### src/rtl/sync_fifo_lvl.sv
// Parametrised synchronous FIFO with registered fill level, programmable
// almost-full/almost-empty thresholds, sticky error flags, flush and optional output register.
module sync_fifo_lvl #(
    parameter int DATAWIDTH = 8,
    parameter int ADDRWIDTH = 3,
    parameter int OUT_REG   = 0
) (
    input  logic                 clk_i,
    input  logic                 rst_n,
    input  logic                 flush_i,
    input  logic                 w_en,
    input  logic [DATAWIDTH-1:0] DataIn,
    input  logic                 r_en,
    output logic [DATAWIDTH-1:0] DataOut,
    output logic                 full,
    output logic                 empty,
    output logic [ADDRWIDTH:0]   level,
    input  logic [ADDRWIDTH:0]   afull_thr,
    input  logic [ADDRWIDTH:0]   aempty_thr,
    output logic                 almost_full,
    output logic                 almost_empty,
    output logic                 overflow,
    output logic                 underflow,
    input  logic                 err_clr
);

    localparam int                 DEPTH   = 1 << ADDRWIDTH;
    localparam logic [ADDRWIDTH:0] DEPTH_L = DEPTH[ADDRWIDTH:0];
    localparam logic [ADDRWIDTH:0] ZERO_L  = {(ADDRWIDTH+1){1'b0}};

    logic [DATAWIDTH-1:0] ram [DEPTH];

    logic [ADDRWIDTH:0]   wptr_q, wptr_d;
    logic [ADDRWIDTH:0]   rptr_q, rptr_d;
    logic [ADDRWIDTH:0]   level_q, level_d;
    logic                 ovf_q, ovf_d;
    logic                 udf_q, udf_d;
    logic                 winc_s;
    logic                 rinc_s;
    logic [ADDRWIDTH-1:0] waddr_s;
    logic [ADDRWIDTH-1:0] raddr_s;

    assign waddr_s = wptr_q[ADDRWIDTH-1:0];
    assign raddr_s = rptr_q[ADDRWIDTH-1:0];

    // Status is decoded from registered level only, never from the request inputs.
    assign full         = (level_q == DEPTH_L);
    assign empty        = (level_q == ZERO_L);
    assign level        = level_q;
    assign almost_full  = (level_q >= afull_thr);
    assign almost_empty = (level_q <= aempty_thr);
    assign overflow     = ovf_q;
    assign underflow    = udf_q;

    // Accept decisions; a full FIFO still takes a write when a read retires a word.
    always_comb begin
        rinc_s = 1'b0;
        winc_s = 1'b0;
        if (!flush_i) begin
            rinc_s = r_en & ~empty;
            winc_s = w_en & (~full | rinc_s);
        end else begin
            rinc_s = 1'b0;
            winc_s = 1'b0;
        end
    end

    // Next-state for pointers, level and sticky flags (a set beats a same-cycle clear).
    always_comb begin
        wptr_d  = wptr_q;
        rptr_d  = rptr_q;
        level_d = level_q;
        ovf_d   = ovf_q & ~err_clr;
        udf_d   = udf_q & ~err_clr;
        if (flush_i) begin
            wptr_d  = ZERO_L;
            rptr_d  = ZERO_L;
            level_d = ZERO_L;
            ovf_d   = ovf_q;
            udf_d   = udf_q;
        end else begin
            wptr_d  = wptr_q + {{ADDRWIDTH{1'b0}}, winc_s};
            rptr_d  = rptr_q + {{ADDRWIDTH{1'b0}}, rinc_s};
            level_d = level_q + {{ADDRWIDTH{1'b0}}, winc_s} - {{ADDRWIDTH{1'b0}}, rinc_s};
            ovf_d   = (ovf_q & ~err_clr) | (w_en & ~winc_s);
            udf_d   = (udf_q & ~err_clr) | (r_en & ~rinc_s);
        end
    end

    // State registers with synchronous active-low reset.
    always_ff @(posedge clk_i) begin
        if (!rst_n) begin
            wptr_q  <= ZERO_L;
            rptr_q  <= ZERO_L;
            level_q <= ZERO_L;
            ovf_q   <= 1'b0;
            udf_q   <= 1'b0;
        end else begin
            wptr_q  <= wptr_d;
            rptr_q  <= rptr_d;
            level_q <= level_d;
            ovf_q   <= ovf_d;
            udf_q   <= udf_d;
        end
    end

    // Storage array; contents are deliberately not reset.
    always_ff @(posedge clk_i) begin
        if (rst_n && winc_s) begin
            ram[waddr_s] <= DataIn;
        end
    end

    generate
        if (OUT_REG != 0) begin : g_out_reg
            logic [DATAWIDTH-1:0] dout_q, dout_d;

            // Read data register loads only on an accepted read.
            always_comb begin
                dout_d = dout_q;
                if (flush_i) begin
                    dout_d = {DATAWIDTH{1'b0}};
                end else if (rinc_s) begin
                    dout_d = ram[raddr_s];
                end else begin
                    dout_d = dout_q;
                end
            end

            // Output register with synchronous active-low reset.
            always_ff @(posedge clk_i) begin
                if (!rst_n) begin
                    dout_q <= {DATAWIDTH{1'b0}};
                end else begin
                    dout_q <= dout_d;
                end
            end

            assign DataOut = dout_q;
        end else begin : g_show_ahead
            assign DataOut = empty ? {DATAWIDTH{1'b0}} : ram[raddr_s];
        end
    endgenerate

endmodule
### config.mk
export PLATFORM = asap7
export DESIGN_NAME = sync_fifo_lvl
export DESIGN_NICKNAME = d
export VERILOG_FILES = /design/src/rtl/sync_fifo_lvl.sv
export SDC_FILE = /design/constraint.sdc
export NUM_CORES = 1
export LEC_CHECK = 0
export ABC_CLOCK_PERIOD_IN_PS = 770
export BUFFER_PORTS_ARGS = -buffer_cell BUFx4_ASAP7_75t_R
export CAP_MARGIN = 25
export CORE_MARGIN = 1
export CORE_UTILIZATION = 53
export CORNER = BC
export DETAILED_ROUTE_END_ITERATION = 7
export PLACE_DENSITY = 0.74
export SKIP_CTS_REPAIR_TIMING = 1
export SYNTH_ARGS = -nofsm -noshare
export SYNTH_HDL_FRONTEND = slang
export SYNTH_SLANG_ARGS = --single-unit
### constraint.sdc
# times in ps, capacitances in fF
create_clock -name clk_i -period 770 [get_ports clk_i]
set_input_delay 115.5 -clock clk_i [delete_from_list [all_inputs] [get_ports clk_i]]
set_output_delay 115.5 -clock clk_i [all_outputs]
set_load 2 [all_outputs]
==> results of run 1 <==
==> worst reg2reg max path: stages (launching register included) <==
cell and delay [ps]:
DFFHQNx1_ASAP7_75t_R 53, AND3x2_ASAP7_75t_R 38, NAND2x2_ASAP7_75t_R 22, INVx4_ASAP7_75t_R 13, NOR3x1_ASAP7_75t_R 23, OR4x1_ASAP7_75t_R 30
AO21x1_ASAP7_75t_R 18, FAx1_ASAP7_75t_R 18, XNOR2x2_ASAP7_75t_R 28, XNOR2x2_ASAP7_75t_R 20, AND2x2_ASAP7_75t_R 14
==> cells in the final DEF, fill, tap and decap left out, drive strengths merged, types with 18 or more instances in the layout <==
cell and n:
AND3 22, AND4 49, AO21 54, BUF 57, DFFHQN 76, INV 84
NAND2 35, OA21 18, OA211 33, OR3 24, OR4 20
==> registers in the layout (all words and copies together) (netlist names) <==
register	count
ram	64
level	4
wptr_q	3
underflow	1
overflow	1
rptr_q	3
==> path summary, 6_finish.rpt <==
check / cells past startpoint / slack (ps) / to / startpoint
min: 2 / 46 / ram[1][3] / ram[1][3]
min reg2reg: 2 / 46 / ram[1][3] / ram[1][3]
max reg2reg: 10 / 489 / level[2] / level[0]
max: 5 / 365 / DataOut[3] / rptr_q[0]
==> power breakdown <==
group / leakage, nW / switching, W / internal (W)
Clock: 1.15 / 0.0000510 / 0.0000441
Sequential: 12.5 / 0.00000434 / 0.000158
Combinational: 28.1 / 0.0000211 / 0.0000217
==> per-stage QoR <==
step | hold slack, ps | worst slack, ps | area, sq um | cells | power (W)
final | 45.51 | 365.5 | 62.69 | 582 | 0.0003008
after global routing | 46.58 | 355.3 | 62.69 | 582 | 0.0003077
after CTS | 45.45 | 370.1 | 62.69 | 582 | 0.0003008
after detailed placement | 44.62 | 425.7 | 61.12 | 566 | 0.0002114
after global placement | 44.24 | 428.4 | 61.12 | 566 | 0.0002112
after floorplan | 43.36 | 464.3 | 57.07 | 481 | 0.0002002
==> layout make-up <==
type                            count  area, sq um  share of cell area [%]
Multi-Input combinational cell    289        28.85                   46.02
Clock buffer                       16        1.575                   2.512
Tap cell                           76        2.216                   3.535
Inverter                           84        3.718                   5.930
Sequential cell                    76        22.18                   35.37
Timing Repair Buffer               41        4.155                   6.628
==> metal layers <==
metal | track usage, % | vias to the layer above
M3 | 20.33 | 298
M1 | - | 1712
M6 | 0 | 0
M4 | 2.500 | 37
M2 | 24.30 | 2358
M7 | 0 | -
M5 | 3.185 | 0
==> kinds of logic after synthesis <==
| family | Yosys count | synth area share (%) |
|---|---|---|
| buffers and inverters | 116 | 10.60 |
| adder cells (fa/ha/maj) | 6 | 1.507 |
| flip-flops | 76 | 38.83 |
| XOR/XNOR | 5 | 1.405 |
| AO/OA/AOI/OAI | 111 | 19.93 |
| AND/OR/NAND/NOR | 167 | 27.72 |
==> impl_metrics.toml, run 1 <==
[sta]
maxSlewHeadroom_pct = 34.64
drv_slew = 0
fin_crit_ps = 404.5
timing_worst_slew_pin_value_ps = 209.2
rsz_0062_raised_after_global_routing = "no"
max_freq_mhz = 2472
finalClockSkew_ps = 4.746
fin_crit_sh_pct = 52.54
setup-violations-final = 0
fin_setup_tns_ps = 0
hold_viol_final = 0

[placed_design]
dp.final_hpwl_um = 810.1
port_buffers = 39
gp_congestion = 0.5586

[job]
cap_viol_max_count = 0

[routing]
wl_m3_um = 596
drc = 0
wire_per_inst_um = 2.149
remaining_antenna_violation_count_after_routing = 0
routed_wirelength_um = 1251
highest_layer = "M5"
initialDrtViolationCount = 187
route.m4.wl_um = 148
first_pass_iters = 4
viasPerCell = 7.569
num_vias = 4405
detail_route.wirelength.m2_um = 475

[global_route]
first_global_vias = 3985
global_route_wire_length_before_repair_um = 1991
total_track_usage_pct = 10.30
grt_start_max_net_pins = 68
globalRoute.totalOverflow = 0

[clocking]
numCtsBuffers = 9
clkLatencyLatePin_ps = 48
clk_pin_slew_ps = 28
cts.htree.levels = 3
clockBufferDepth = 2
ctsRootBufferMaster = "BUFx2_ASAP7_75t_R"
clock_tree_from_tritoncts = "done"
clock-sinks = 76

[die]
placeableCoreArea_sq_um = 105.8
dieHeight_um = 12.38
starting_density_pct = 53.93
rows = 38
floorplan.die.width_um = 12.38
design.portCount = 40
die_area_sq_um = 153.2

[setup_path]
arrival_ps = 289
critical_setup_path_class = "reg2out"
crit_path_top_delay_cell = "DFFHQNx2_ASAP7_75t_R"
worstPathCellList = "NAND2x1 -> OA211x2 -> OR3x1 -> AND3x1 -> BUFx4"
critical-path-top-delay-family = "flip-flops"
critPathMaxFanout = 67
crit_path_start_kind = "flip-flop"
critPathCaptureType = "primary output"
max_stage_delay_ps = 121
worst-endpoint-required_ps = 655
worst-path-buf-inv = 1

[synth]
largest_cells_by_area_after_synthesis = "DFFHQNx1_ASAP7_75t_R (39%), AND4x1_ASAP7_75t_R (8.8%), AO21x1_ASAP7_75t_R (8.1%), OA211x2_ASAP7_75t_R (6.7%), INVx1_ASAP7_75t_R (6.4%)"
mapped_area_sq_um = 57.07
synth.lib_cells_used.distinct = 28
fraction_of_post_synthesis_cell_area_in_the_top_cell_type_by_area_pct = 38.83
synth-seq-cells = 76
number_of_nets_in_the_synthesized_netlist = 504
yosysMostFrequentCell = "INVx1_ASAP7_75t_R"
synth_top_flop_cell = "DFFHQNx1_ASAP7_75t_R"
post-synth-top-area-cell = "DFFHQNx1_ASAP7_75t_R"
synth_async_sr_flop_share_pct = 0
seq_area_frac_synth_pct = 38.83
netlist_top_cells_count = "INVx1_ASAP7_75t_R (83), DFFHQNx1_ASAP7_75t_R (76), AO21x1_ASAP7_75t_R (53), AND4x1_ASAP7_75t_R (49), NAND2x1_ASAP7_75t_R (34)"
yosysWarningCount = 1
syn-instance-count = 481
syn_area_per_cell_sq_um = 0.1186

[finish]
diodes = 0
fraction_of_final_layout_cells_with_drive_strength_greater_than_1_pct = 26.48
post-route-util_pct = 59.25
finish.net_count = 524
filler_cell_count = 585
areaGrowthSynthToFinish_pct = 9.862

[power]
peakVddDrop_mv = 1.415
p_leak_nw = 41.78
cellPowerDensity_mw_per_mm2 = 4798

[hold_path]
min_path_type = "reg2reg"

[outcome]
run_status = "completed"
No activity file was read; power rests on OpenSTA's default activity.
==> run 2: changes to the inputs <==
ABC_AREA = 1   (was unset)
ABC_CLOCK_PERIOD_IN_PS = 400   (was 770)
clock period = 400 ps   (was 770 ps; I/O delays follow)
==> impl_metrics.toml, run 2 <==
[routing]
num_vias = 3675
wire_per_inst_um = 1.893
route.m4.wl_um = 86
drc = 0
first_pass_iters = 3
routed_wirelength_um = 988
wl_m3_um = 469
detail_route.wirelength.m2_um = 410
viasPerCell = 7.040
remaining_antenna_violation_count_after_routing = 0
initialDrtViolationCount = 54

[finish]
areaGrowthSynthToFinish_pct = 10.79
filler_cell_count = 578
fraction_of_final_layout_cells_with_drive_strength_greater_than_1_pct = 35.27
regMostFlops = "ram"
post-route-util_pct = 59.85
flip_flop_count_of_the_largest_register_after_layout = 64
most_common_cell_after_layout_fill_and_taps_aside = "AO21x1_ASAP7_75t_R"
layout_common_cells = "AO21x1_ASAP7_75t_R (83), DFFHQNx1_ASAP7_75t_R (76), OA21x2_ASAP7_75t_R (73)"
finish.net_count = 466
multi_input_comb_area_sq_um = 28.90
area.sequential_sq_um = 22.16
diodes = 0

[setup_path]
arrival_ps = 285
critical_setup_path_class = "reg2out"
timing.critical_path.from = "rptr_q[1]"
critPathCaptureType = "primary output"
timing.rr.start = "level[1]"
critPathMaxFanout = 18
crit_path_start_kind = "flip-flop"
worst-endpoint-required_ps = 340

[global_route]
total_track_usage_pct = 8.407
first_global_vias = 3355
global_route_wire_length_before_repair_um = 1597
grt_start_max_net_pins = 35
globalRoute.totalOverflow = 0

[synth]
synth.lib_cells_used.distinct = 27
largest_cells_by_area_after_synthesis = "DFFHQNx1_ASAP7_75t_R (41%), OA21x2_ASAP7_75t_R (14%), AO21x1_ASAP7_75t_R (13%), NAND2x1_ASAP7_75t_R (11%), AOI21x1_ASAP7_75t_R (3.0%)"
yosysMostFrequentCell = "AO21x1_ASAP7_75t_R"
fraction_of_post_synthesis_cell_area_in_the_top_cell_type_by_area_pct = 40.88
mapped_area_sq_um = 54.21
syn_area_per_cell_sq_um = 0.1309
syn-instance-count = 414
netlist_top_cells_count = "AO21x1_ASAP7_75t_R (83), DFFHQNx1_ASAP7_75t_R (76), OA21x2_ASAP7_75t_R (73), NAND2x1_ASAP7_75t_R (70), INVx1_ASAP7_75t_R (21)"
number_of_nets_in_the_synthesized_netlist = 437
post-synth-top-area-cell = "DFFHQNx1_ASAP7_75t_R"
synth_top_flop_cell = "DFFHQNx1_ASAP7_75t_R"
seq_area_frac_synth_pct = 40.88
yosysWarningCount = 1
synth-seq-cells = 76
synth_async_sr_flop_share_pct = 0

[power]
peakVddDrop_mv = 2.916
cellPowerDensity_mw_per_mm2 = 9963
p_leak_nw = 40.87
post_route_total_power_w = 0.0005983

[sta]
finalClockSkew_ps = 3.755
rsz_0062_raised_after_global_routing = "no"
max_freq_mhz = 2898
drv_slew = 0
fin_crit_sh_pct = 86.25
fin_crit_ps = 345.0
timing_worst_slew_pin_value_ps = 177.0
maxSlewHeadroom_pct = 44.69
setup-violations-final = 0
fin_setup_tns_ps = 0
timing.hold.ws_ps = 30.35
hold_viol_final = 0

[clocking]
clk_pin_slew_ps = 27
clock-sinks = 76
cts.htree.levels = 3
numCtsBuffers = 9
clockBufferDepth = 2
clock_tree_from_tritoncts = "done"
clkLatencyLatePin_ps = 47
ctsRootBufferMaster = "BUFx2_ASAP7_75t_R"

[die]
dieHeight_um = 12.11
starting_density_pct = 54.02
rows = 37
placeableCoreArea_sq_um = 100.3
die_area_sq_um = 146.7
design.portCount = 40
floorplan.die.width_um = 12.11

[placed_design]
dp.final_hpwl_um = 669
port_buffers = 39
gp_congestion = 0.5187

[job]
cap_viol_max_count = 0

[outcome]
run_status = "completed"

[hold_path]
hp-start = "rst_n"
min_path_type = "in2reg"
run 2: cell types whose count changed after synthesis, moves of 20 or more:
cell	previous run	this run
AND4x1_ASAP7_75t_R	49	0
AO21x1_ASAP7_75t_R	53	83
BUFx2_ASAP7_75t_R	32	11
INVx1_ASAP7_75t_R	83	21
NAND2x1_ASAP7_75t_R	34	70
OA211x2_ASAP7_75t_R	33	1
OA21x2_ASAP7_75t_R	18	73
OR3x1_ASAP7_75t_R	24	0
OR4x1_ASAP7_75t_R	20	0
run 2: critical path, cell delays in order, from the launching register on:
cell and delay (ps):
DFFHQNx1_ASAP7_75t_R 78, INVx1_ASAP7_75t_R 62, AO21x1_ASAP7_75t_R 28, AO21x1_ASAP7_75t_R 16, AO21x1_ASAP7_75t_R 17, AOI21x1_ASAP7_75t_R 10, BUFx4_ASAP7_75t_R 23
run 2: layer usage:
metal	vias to the layer above	part of all wire, %	global-route usage (%)
M4	25	8.7	2.918
M1	1455	-	-
M6	0	0	0
M5	0	2.1	2.571
M7	-	0	0
M2	2017	41	19.37
M3	178	47	16.31
run 2: worst paths after layout:
check,endpoint,slack (ps),cells past startpoint
setup / recovery,DataOut[5],55,6
hold / removal,level[1],30,2
setup reg to reg,ram[1][2],162,8
hold reg to reg,ram[6][7],45,2
run 2: cells by family after synthesis:
logic type	count (synthesis)	synth area share, %
compound gates	182	33.00
flops	76	40.88
fa+ha+maj	1	0.3765
buf+inv	44	5.810
xor+xnor	3	0.8876
simple gates	108	19.04
run 2: layout make-up:
cell class	instances	share of cell area (%)
clock inverters	1	0.1699
multi-input cells	294	48.12
repair buffers	40	6.773
flip-flops and latches	76	36.90
inverters	22	1.675
well taps	74	3.593
clock buffers	15	2.768
run 2: report_power, final:
group          switching (W)  internal (W)  total [W]
combinational      0.0000349     0.0000479  0.0000828
clock               0.000102     0.0000978   0.000200
sequential         0.0000105      0.000305   0.000316
run 2: metrics by stage:
| step | area, sq um | std cells | setup slack (ps) |
|---|---|---|---|
| 4_1_cts | 60.06 | 522 | 57.10 |
| 3_3_place_gp | 58.29 | 506 | 114.7 |
| 6_report | 60.06 | 522 | 54.99 |
| 5_1_grt | 60.06 | 522 | 43.41 |
| 2_1_floorplan | 54.21 | 414 | 173.5 |
| 3_5_place_dp | 58.29 | 506 | 111.3 |
==> run 3: changes to the inputs <==
==> constraint.sdc (replaced) <==
# times in ps, capacitances in fF
create_clock -name clk_i -period 400 [get_ports clk_i]
set_input_delay 20 -clock clk_i [delete_from_list [all_inputs] [get_ports clk_i]]
set_output_delay 20 -clock clk_i [all_outputs]
set_load 2 [all_outputs]
==> impl_metrics.toml, run 3 (synthesized netlist as in run 2, its figures left out) <==
[clocking]
ctsRootBufferMaster = "BUFx2_ASAP7_75t_R"
numCtsBuffers = 9
clockBufferDepth = 2
clk_pin_slew_ps = 29
clkLatencyLatePin_ps = 49
clock_tree_from_tritoncts = "done"
cts.htree.levels = 3
clock-sinks = 76

[finish]
layout_common_cells = "AO21x1_ASAP7_75t_R (83), DFFHQNx1_ASAP7_75t_R (76), OA21x2_ASAP7_75t_R (73)"
areaGrowthSynthToFinish_pct = 13.26
regMostFlops = "ram"
flip_flop_count_of_the_largest_register_after_layout = 64
post-route-util_pct = 61.19
fraction_of_final_layout_cells_with_drive_strength_greater_than_1_pct = 36.96
filler_cell_count = 542
finish.net_count = 478
diodes = 0
most_common_cell_after_layout_fill_and_taps_aside = "AO21x1_ASAP7_75t_R"

[die]
rows = 37
floorplan.die.width_um = 12.11
starting_density_pct = 54.02
die_area_sq_um = 146.7
dieHeight_um = 12.11
design.portCount = 40
placeableCoreArea_sq_um = 100.3

[global_route]
total_track_usage_pct = 8.595
global_route_wire_length_before_repair_um = 1629
first_global_vias = 3369
grt_start_max_net_pins = 34
globalRoute.totalOverflow = 0

[routing]
viasPerCell = 6.891
first_pass_iters = 2
routed_wirelength_um = 1002
highest_layer = "M5"
drc = 0
wl_m3_um = 480
remaining_antenna_violation_count_after_routing = 0
detail_route.wirelength.m2_um = 420
initialDrtViolationCount = 61
wire_per_inst_um = 1.876
num_vias = 3680
route.m4.wl_um = 81

[placed_design]
gp_congestion = 0.5289
dp.final_hpwl_um = 673.5
port_buffers = 39

[setup_path]
critPathCaptureType = "primary output"
crit_top_cell = "AO21x1_ASAP7_75t_R"
critical-path-top-delay-family = "buffers and inverters"
worstPathCellList = "INVx1 -> AO21x1 -> AO21x1 -> AO21x1 -> AOI21x1 -> BUFx4"
crit_path_start_kind = "flip-flop"
worst-endpoint-required_ps = 380
critPathMaxFanout = 18
max_stage_delay_ps = 76
worst-path-buf-inv = 2
crit_path_top_delay_cell = "DFFHQNx1_ASAP7_75t_R"
critical_setup_path_class = "reg2out"
arrival_ps = 285

[sta]
fin_crit_sh_pct = 76.17
max_freq_mhz = 3282
setup-violations-final = 0
drv_slew = 0
finalClockSkew_ps = 4.064
fin_crit_ps = 304.7
fin_setup_tns_ps = 0
rsz_0062_raised_after_global_routing = "no"
timing_worst_slew_pin_value_ps = 156.0
timing.hold.ws_ps = 0.2828
hold_viol_final = 0
maxSlewHeadroom_pct = 51.26

[job]
cap_viol_max_count = 0

[power]
p_leak_nw = 42.01
cellPowerDensity_mw_per_mm2 = 10460
peakVddDrop_mv = 3.341

[outcome]
run_status = "completed"

[hold_path]
min_path_type = "in2reg"
==> run 3: cell types whose count changed in the layout (fill, tap and decap cells not counted), sizes merged <==
cell and delta:
BUF +10, INV +2
==> run 3: power by group <==
group	leakage (nW)	internal, W	switching [W]
clock network	1.91	0.000134	0.000106
registers	10.1	0.000305	0.0000103
logic	30.0	0.0000497	0.0000355
total	42.0	0.000490	0.000152
==> run 3: final cells by class <==
type	instances	area [sq um]	area share, %
multi-input cells	294	28.90	47.07
flip-flops and latches	76	22.16	36.10
repair buffers	52	4.957	8.074
well taps	74	2.158	3.515
clock buffers	13	1.997	3.253
inverters	22	1.006	1.639
clock inverters	3	0.2187	0.3562
==> run 3: worst paths after layout <==
| path | cells past startpoint | start | slack (ps) | end |
|---|---|---|---|---|
| hold / removal | 4 | r_en | 0.3 | wptr_q[0] |
| setup reg to reg | 8 | level[1] | 159 | ram[1][6] |
| setup / recovery | 6 | rptr_q[1] | 95 | DataOut[1] |
| hold reg to reg | 2 | ram[0][5] | 45 | ram[0][5] |
==> run 3: through the flow <==
stage	setup slack [ps]	instances	total power [W]	instance area [sq um]
floorplan	188.0	414	0.0003874	54.21
global placement	154.6	507	0.0004100	58.38
detailed placement	152.3	507	0.0004105	58.38
CTS	95.83	523	0.0006407	60.59
global route	84.87	534	0.0006571	61.40
finish	95.31	534	0.0006419	61.40
==> run 3: routing by layer <==
layer / track usage, % / vias to the layer above
M1: - / 1479
M3: 17.03 / 178
M6: 0 / 0
M4: 2.810 / 26
M2: 19.79 / 1997
M7: 0 / -
M5: 2.320 / 0
==> run 3: worst register-to-register path, stage delays in order, from the launching register on <==
cell and delay, ps:
DFFHQNx1_ASAP7_75t_R 66, NAND2x2_ASAP7_75t_R 28, NOR2x2_ASAP7_75t_R 15, AOI21x1_ASAP7_75t_R 21, NAND2x2_ASAP7_75t_R 16, NOR2x2_ASAP7_75t_R 21
NAND2x2_ASAP7_75t_R 30, NAND2x1_ASAP7_75t_R 19, OA21x2_ASAP7_75t_R 17
